==> config.mk <==
export PLATFORM = ihp-sg13g2
export DESIGN_NAME = pipeline_if_stage
export DESIGN_NICKNAME = d
export VERILOG_FILES = /design/src/rtl/pipeline_pkg.sv /design/src/rtl/if_skid_buffer.sv /design/src/rtl/pipeline_if_stage.sv
export SDC_FILE = /design/constraint.sdc
export NUM_CORES = 1
export LEC_CHECK = 0
export BUFFER_PORTS_ARGS = -buffer_cell sg13g2_buf_1
export CORE_MARGIN = 17
export CORE_UTILIZATION = 35
export CTS_CLUSTER_DIAMETER = 150
export CTS_CLUSTER_SIZE = 5
export DETAILED_ROUTE_END_ITERATION = 12
export GPL_TIMING_DRIVEN = 0
export HOLD_SLACK_MARGIN = 0.08
export PLACE_DENSITY_LB_ADDON = 0.25
export SETUP_SLACK_MARGIN = 0.3
export SLEW_MARGIN = 25
export SYNTH_ARGS = -nofsm -noshare
export SYNTH_HDL_FRONTEND = slang
export SYNTH_HIERARCHICAL = 1
export SYNTH_SLANG_ARGS = --single-unit
export TNS_END_PERCENT = 100
==> constraint.sdc <==
create_clock -name clk -period 2.1 [get_ports clk]
set_input_delay 0.21 -clock clk [delete_from_list [all_inputs] [get_ports clk]]
set_output_delay 0.21 -clock clk [all_outputs]
set_load 0.02 [all_outputs]
==> src/rtl/pipeline_pkg.sv <==
// Shared fetch-stage types and constants: word sizes, bubble encoding, fetch FSM states.
package pipeline_pkg;

  localparam int unsigned XLEN = 64;
  localparam int unsigned ILEN = 32;

  localparam logic [ILEN-1:0] DEFAULT_NOP_INST = 32'h0000_0013;
  localparam logic [XLEN-1:0] DEFAULT_RESET_PC = '0;
  localparam logic [XLEN-1:0] PC_STEP          = 64'd4;

  typedef enum logic [1:0] {
    FETCH_REQ  = 2'd0,
    FETCH_WAIT = 2'd1,
    FETCH_HOLD = 2'd2
  } fetch_state_e;

  typedef struct packed {
    logic [ILEN-1:0] inst;
    logic [XLEN-1:0] pc;
  } fetch_entry_t;

  // Instructions are word aligned; low two address bits are discarded on redirect.
  function automatic logic [XLEN-1:0] align_pc(input logic [XLEN-1:0] pc);
    return pc & ~{{(XLEN-2){1'b0}}, 2'b11};
  endfunction

endpackage

==> src/rtl/if_skid_buffer.sv <==
// One-entry {instruction, pc} holding register used while ID is stalled.
module if_skid_buffer
  import pipeline_pkg::*;
(
  input  logic         clk,
  input  logic         reset,
  input  logic         load,
  input  logic         clear,
  input  fetch_entry_t load_entry,
  output logic         valid,
  output fetch_entry_t entry
);

  // Clear wins over load so a flush in the same cycle always empties the entry.
  always_ff @(posedge clk or negedge reset) begin
    if (!reset) begin
      valid <= 1'b0;
      entry <= '0;
    end else if (clear) begin
      valid <= 1'b0;
    end else if (load) begin
      valid <= 1'b1;
      entry <= load_entry;
    end
  end

endmodule

==> src/rtl/pipeline_if_stage.sv <==
// Instruction-fetch stage: owns the fetch PC, one outstanding imem request, IF/ID output register.
module pipeline_if_stage
  import pipeline_pkg::*;
#(
  parameter logic [XLEN-1:0] RESET_PC = DEFAULT_RESET_PC,
  parameter logic [ILEN-1:0] NOP_INST = DEFAULT_NOP_INST
) (
  input  logic            clk,
  input  logic            reset,
  input  logic            stall_IF,
  input  logic            flush_IF,
  input  logic [XLEN-1:0] redirect_pc,
  output logic            imem_req,
  output logic [XLEN-1:0] imem_addr,
  input  logic            imem_ready,
  input  logic            imem_rvalid,
  input  logic [ILEN-1:0] imem_rdata,
  output logic [ILEN-1:0] instruction_ID,
  output logic [XLEN-1:0] pc_ID,
  output logic            valid_ID
);

  fetch_state_e    state;
  logic [XLEN-1:0] pc_q;
  logic [XLEN-1:0] req_pc;
  logic            drop;

  logic            skid_load;
  logic            skid_clear;
  logic            skid_valid;
  fetch_entry_t    skid_in;
  fetch_entry_t    skid_out;

  // Gated by reset so no request escapes while the memory side is also held in reset.
  assign imem_req  = reset && (state == FETCH_REQ);
  assign imem_addr = pc_q;

  always_comb begin
    skid_in.inst = imem_rdata;
    skid_in.pc   = req_pc;
    skid_load    = !flush_IF && (state == FETCH_WAIT) && imem_rvalid && !drop && stall_IF;
    skid_clear   = flush_IF || ((state == FETCH_HOLD) && !stall_IF);
  end

  if_skid_buffer u_skid (
    .clk        (clk),
    .reset      (reset),
    .load       (skid_load),
    .clear      (skid_clear),
    .load_entry (skid_in),
    .valid      (skid_valid),
    .entry      (skid_out)
  );

  always_ff @(posedge clk or negedge reset) begin
    if (!reset) begin
      state          <= FETCH_REQ;
      pc_q           <= RESET_PC;
      req_pc         <= '0;
      drop           <= 1'b0;
      instruction_ID <= NOP_INST;
      pc_ID          <= '0;
      valid_ID       <= 1'b0;
    end else if (flush_IF) begin
      pc_q           <= align_pc(redirect_pc);
      instruction_ID <= NOP_INST;
      valid_ID       <= 1'b0;
      case (state)
        FETCH_REQ: begin
          // An accepted request is already in flight; its response must be discarded.
          if (imem_ready) begin
            state <= FETCH_WAIT;
            drop  <= 1'b1;
          end
        end
        FETCH_WAIT: begin
          if (imem_rvalid) begin
            state <= FETCH_REQ;
            drop  <= 1'b0;
          end else begin
            drop  <= 1'b1;
          end
        end
        FETCH_HOLD: state <= FETCH_REQ;
        default:    state <= FETCH_REQ;
      endcase
    end else begin
      // Default IF/ID update; a load below overrides it.
      if (!stall_IF) begin
        instruction_ID <= NOP_INST;
        valid_ID       <= 1'b0;
      end
      case (state)
        FETCH_REQ: begin
          if (imem_ready) begin
            req_pc <= pc_q;
            pc_q   <= pc_q + PC_STEP;
            state  <= FETCH_WAIT;
          end
        end
        FETCH_WAIT: begin
          if (imem_rvalid) begin
            if (drop) begin
              drop  <= 1'b0;
              state <= FETCH_REQ;
            end else if (!stall_IF) begin
              instruction_ID <= imem_rdata;
              pc_ID          <= req_pc;
              valid_ID       <= 1'b1;
              state          <= FETCH_REQ;
            end else begin
              state <= FETCH_HOLD;
            end
          end
        end
        FETCH_HOLD: begin
          if (!stall_IF) begin
            instruction_ID <= skid_out.inst;
            pc_ID          <= skid_out.pc;
            valid_ID       <= skid_valid;
            state          <= FETCH_REQ;
          end
        end
        default: state <= FETCH_REQ;
      endcase
    end
  end

  // A response is only legal while a request is in flight.
  a_rvalid_only_in_wait: assert property (
    @(posedge clk) disable iff (!reset) imem_rvalid |-> (state == FETCH_WAIT)
  );

endmodule
# Word level (Yosys, flattened, before mapping)
# Cells that the tools add are included.
[word_totals] ff_bits=325 inputBits=102 wordCells=84
[classes] add_sub_neg=1 n_eq_ne=8 mux=39 n_bitwise=2 n_reduce_logical=24
[op_table] op="2-to-1 mux 64 bit" count=7
[op_table] op="2-to-1 mux 32 bit" count=6
[op_table] op="case mux 64 bit (2 select lines)" count=1
[op_table] op="adder 64 x 3 -> 64 bit (second input constant)" count=1
[op_table] op="case mux 32 bit (2 select lines)" count=1
[op_table] op="2-to-1 mux 2 bit" count=7
[op_table] op="nonzero test 2 bit" count=7
[op_table] op="2-to-1 mux 1 bit" count=13
[op_table] op="inequality test 2 bit (second input constant)" count=4
[op_table] op="logical AND 1 bit" count=6
[op_table] op="inequality test 3 bit (second input constant)" count=2
[op_table] op="case mux 2 bit (3 select lines)" count=1
[op_table] op="AND reduction 2 bit" count=3
[op_table] op="AND reduction 6 bit" count=1
[op_table] op="case mux 1 bit (2 select lines)" count=2
[op_table] op="case mux 2 bit (2 select lines)" count=1
[op_table] op="AND reduction 4 bit" count=1
[op_table] op="logical NOT 1 bit" count=3
[op_table] op="AND reduction 3 bit" count=1
[op_table] op="equality test 2 x 1 -> 1 bit (second input constant)" count=1
[op_table] op="equality test 2 bit (second input constant)" count=1
[op_table] op="logical NOT 2 bit" count=1
[op_table] op="NOT 1 bit" count=2
[op_table] op="logical OR 1 bit" count=1

# Depth between registers and ports, before layout
[logic_depth] ltp_word=7 depth_mapped=11 ltp_nobuf=5

# Cells and area by module
# The synthesis kept the hierarchy.
[by_module_without_submodules] mod="pipeline_if_stage" instances=1 cells_per_inst=1167 area_each_um2=20085.0 seq_area_each_um2=10973.5
[by_module_without_submodules] mod="if_skid_buffer" instances=1 cells_per_inst=207 area_each_um2=6900.2 seq_area_each_um2=4751.9

# Worst setup path before layout
# Ideal clock, no wire load.
[synth_path] path_kind="register to register" startpoint="register pc_q[10] (netlist: imem_addr[10])" endpoint="register pc_q[61] (netlist: imem_addr[61])" setup_time_ns=0.129 t_arrival_ns=1.307 slack_ns=0.664 path_stages_with_launch=11 n_path_buf=5 cell_sequence="dfrbpq_1 > buf_2 > and4_1 > and4_1 > buf_1 > nand4_1 > buf_2 > buf_4 > buf_4 > o21ai_1 > nand3_1"
[synth_via] elab_chain_len=4
[synth_rtl] item="start, declared" line_no="pipeline_if_stage.sv:24" text="logic [XLEN-1:0] pc_q;"
[synth_rtl] item="start signal, assigned" line_no="pipeline_if_stage.sv:65" text="pc_q <= align_pc(redirect_pc);"
[synth_rtl] item="start signal, assigned" line_no="pipeline_if_stage.sv:97" text="pc_q <= pc_q + PC_STEP;"
[synth_rtl] item="adder 64 x 3 -> 64 bit" line_no="pipeline_if_stage.sv:97"
[synth_rtl] item="2-to-1 mux 64 bit" line_no="pipeline_if_stage.sv:95" text="if (imem_ready) begin"
[synth_rtl] item="2-to-1 mux 64 bit" line_no="pipeline_if_stage.sv:93" text="case (state)"
[synth_rtl] item="2-to-1 mux 64 bit" line_no="pipeline_if_stage.sv:64" text="end else if (flush_IF) begin"
# Every way passes these cells. The select of a mux whose other input is x is not followed.
# A chain may end at the register's enable or synchronous reset.

# Worst setup path in the final report
[layout_path] startpoint="register pc_q[5] (netlist: imem_addr[5])" endpoint="register pc_q[13] (netlist: imem_addr[13])"
# The elaborated chain is that of the path after synthesis.

==> results.sh <==
export IMPL_ys_ff_latch=321
export IMPL_critPathMaxFanout=6
export IMPL_clock_root_buffer="buf_8"
export IMPL_synthFlopType="dfrbpq_1"
export IMPL_fin_skew_ns=0.00933
export IMPL_fin_ws_ns=0.250
export IMPL_dieArea_um2=97100
export IMPL_nNetsFinal=2093
export IMPL_fp_coreArea_um2=75400
export IMPL_track_usage_pct=9.57
export IMPL_gr_total_overflow=0
export IMPL_ff_latch_area_um2=15700
export IMPL_vias_per_cell=6.28
export IMPL_swShare_pct=19.7
export IMPL_ys_seq_area_share_pct=58.3
export IMPL_cp_end_kind="flip-flop"
export IMPL_ys_types=35
export IMPL_cp_top_family="buffers and inverters"
export IMPL_die_x_um=312
export IMPL_start_util_pct=35.8
export IMPL_ir_drop_uv=14800
export IMPL_worst_path_stages=17
export IMPL_netlist_area_um2=27000
export IMPL_numPortBuffers=257
export IMPL_nFillCells=4181
export IMPL_p_leak_nw=2750
export IMPL_n_antenna_cell=0
export IMPL_drc=0
export IMPL_hold_path_cell_count=4
export IMPL_place_congestion=0.525
export IMPL_required_ns=2.38
export IMPL_critPathKind="reg -> reg"
export IMPL_synth_area_leaders="dfrbpq_1 (58%), mux2_1 (9.5%), o21ai_1 (4.5%), nand2_1 (4.0%), buf_1 (2.4%)"
export IMPL_cp_slowest_stage_delay_ns=0.19
export IMPL_drive_gt1_share_pct=9.52
export IMPL_synthCells=1374
export IMPL_wire_per_inst_um=35.7
export IMPL_rrSetupSlack_ns=0.25
export IMPL_insertion_delay_ns=0.41
export IMPL_period_share_pct=88.1
export IMPL_dr_pass1_iters=5
export IMPL_stdcell_area_um2=36500
export IMPL_rsz0062_at_grt="yes"
export IMPL_pwr_share_comb_pct=11.2
export IMPL_num_rows=72
export IMPL_drv_fanout=1
export IMPL_slew_headroom_pct=84.8
export IMPL_clockBufferDepth=3
export IMPL_pwr_share_clk_pct=40.0
export IMPL_pre_cts_ws_ns=-0.368
export IMPL_drt_total_wl_um=71700
export IMPL_initialDrtViolationCount=647
export IMPL_ios=264
export IMPL_htree_levels=4
export IMPL_final_max_slew_viol_count=0
export IMPL_clock_sinks=321
export IMPL_yosysWarnings=4
export IMPL_grt_pass1_vias=13400
export IMPL_critPathSlowestCell="dfrbpq_2"
export IMPL_antenna_left=0
export IMPL_dpl_hpwl_um=55300
export IMPL_p_per_area_nw_per_um2=629
export IMPL_synth_top_area_share_pct=58.3
export IMPL_cts_tree="done"
export IMPL_p_switching_w=0.00451
export IMPL_placed_area_um2=29900
export IMPL_maxCapViolCount=0
export IMPL_synth_most_common_cell="dfrbpq_1"
export IMPL_p_seq_share_pct=48.8
export IMPL_crit_arrival_ns=2.13
export IMPL_setup_violations=0
export IMPL_min_period_ns=1.85
export IMPL_vias=12600
export IMPL_hold_ws_ns=0.132
export IMPL_die_h_um=312
export IMPL_cts_inserted_buffers=82
export IMPL_cell_internal_pwr_w=0.0184
export IMPL_crit_top_cell="buf_1"
export IMPL_cp_num_buf_inv=12
export IMPL_final_util_pct=48.4
export IMPL_yosys_area_top_type="dfrbpq_1"
export IMPL_crit_chain="buf_8 -> nand4_1 -> buf_1 -> buf_1 -> buf_1 -> buf_1 -> buf_1 -> buf_1 -> buf_1 -> buf_1 -> buf_1 -> buf_1 -> nor4_2 -> buf_8 -> nand4_1 -> xor2_1 -> o21ai_1"
export IMPL_grt_pass1_wl_um=105000
export IMPL_hold_class="in -> reg"
export IMPL_antenna_found_initial=0
export IMPL_outcome="finished, violations left"
export IMPL_violations="max-fanout violations"
export IMPL_fmax_mhz=541
export IMPL_r2r_cells=17
export IMPL_avgSynthCellArea_um2=19.6
export IMPL_finalHoldViolCount=0
export IMPL_synthTopCellsByCount="dfrbpq_1 (321), nand2_1 (149), mux2_1 (142), o21ai_1 (133), buf_1 (90)"
export IMPL_final_cells=2006
export IMPL_multi_input_area_um2=9970
export IMPL_clk_pin_slew_worst_paths_ns=0.02
export IMPL_place_inst=1779
export IMPL_grt_max_degree=17
export IMPL_tightest_slew_ns=0.381
export IMPL_n_tap_cell=0
export IMPL_start_kind="flip-flop"
export IMPL_syn_to_final_growth_pct=35.1
## layout by cell type, fill, tap and decap left out, types with 15 or more instances in the layout
cell           synthesis  routed
dfrbpq_1             321     315
nand2_1              149     148
nor2_1                28      26
buf_4                  5      18
nor3_1                48      47
buf_8                  6      18
xor2_1                16      16
or4_1                 25      25
buf_1                 90     485
inv_1                 14      15
a221oi_1              30      30
buf_16                 5     101
buf_2                 16      32
nor2b_1               64      64
dlygate4sd3_1          0      96
a21oi_1               65      65
and2_1                70      70
nand3_1               68      68
nand4_1               23      23
mux2_1               142     142
o21ai_1              133     133
## timing repair
| item | 4_1_cts | 5_1_grt |
|---|---|---|
| hold endpoints to repair | 128 | 0 |
| endpoints found under the setup margin | 198 | 138 |
| resized for setup | 39 | 35 |
| pin swaps | 4 | 11 |
| hold buffers | 96 | 0 |
| setup buffers | 16 | 16 |
## state kept, by name, summed over array words and instances (netlist names)
signal	count
u_skid/entry	96
imem_addr	62
drop	1
u_skid/valid	1
valid_ID	1
instruction_ID	32
req_pc	62
state	2
pc_ID	64
## metal layers
layer   GRT usage [%]  wire length (µm)  vias to the layer above
Metal1              -                 -                     6340
Metal2           22.7             36200                     5929
Metal4          0.396              2750                        5
Metal3           15.9             32700                      322
Metal5              0                24                        -
## stage by stage
| step | total power (W) | TNS (ns) |
|---|---|---|
| after floorplan | 0.0126 | 0 |
| after global placement | 0.0138 | -1937.43 |
| after detailed placement | 0.0137 | -17.35 |
| after CTS | 0.0230 | 0 |
| after global routing | 0.0237 | 0 |
| final | 0.0229 | 0 |
## power groups by stage
stage	clock, W	combinational [W]	sequential (W)
after CTS	0.00921	0.00260	0.0112
after floorplan	0	0.00120	0.0114
after global routing	0.00950	0.00285	0.0113
after global placement	0	0.00236	0.0115
final	0.00916	0.00257	0.0112
after detailed placement	0	0.00246	0.0112
## logic make-up (layout without fill, tap and decap cells)
kind of cell / count (synthesis) / in the layout / synth area share [%]
xor+xnor: 24 / 24 / 1.29
mux: 149 / 149 / 10.1
flops: 321 / 321 / 58.3
compound gates: 241 / 241 / 8.81
other cells: 1 / 4 / 0.0269
simple gates: 502 / 502 / 16.7
buf+inv: 136 / 765 / 4.87
## final cells by class
type,instances,share of cell area [%]
Sequential cell,321,43.2
Multi-Input combinational cell,916,27.3
Timing Repair Buffer,530,13.5
Clock buffer,98,12.1
Buffer,122,3.64
Inverter,14,0.209
Tie cell,4,0.0796
Clock inverter,1,0.0149
## tightest hold or removal path, delay by kind of cell
family                 cells  cell delay (ns)
AND/OR/NAND/NOR            1             0.06
AO/OA/AOI/OAI              1             0.06
XOR/XNOR                   1             0.08
buffers and inverters      1             0.10
## path summary, 6_finish.rpt
kind	startpoint	end
worst max-delay path	imem_addr[5]	imem_addr[13]
worst min-delay path	imem_ready	imem_addr[2]
worst max register to register	imem_addr[5]	imem_addr[13]
worst min register to register	pc_ID[24]	pc_ID[24]
max in group asynchronous	reset	req_pc[47]
min in group asynchronous	reset	u_skid/valid
No activity file was read; power rests on OpenSTA's default activity.
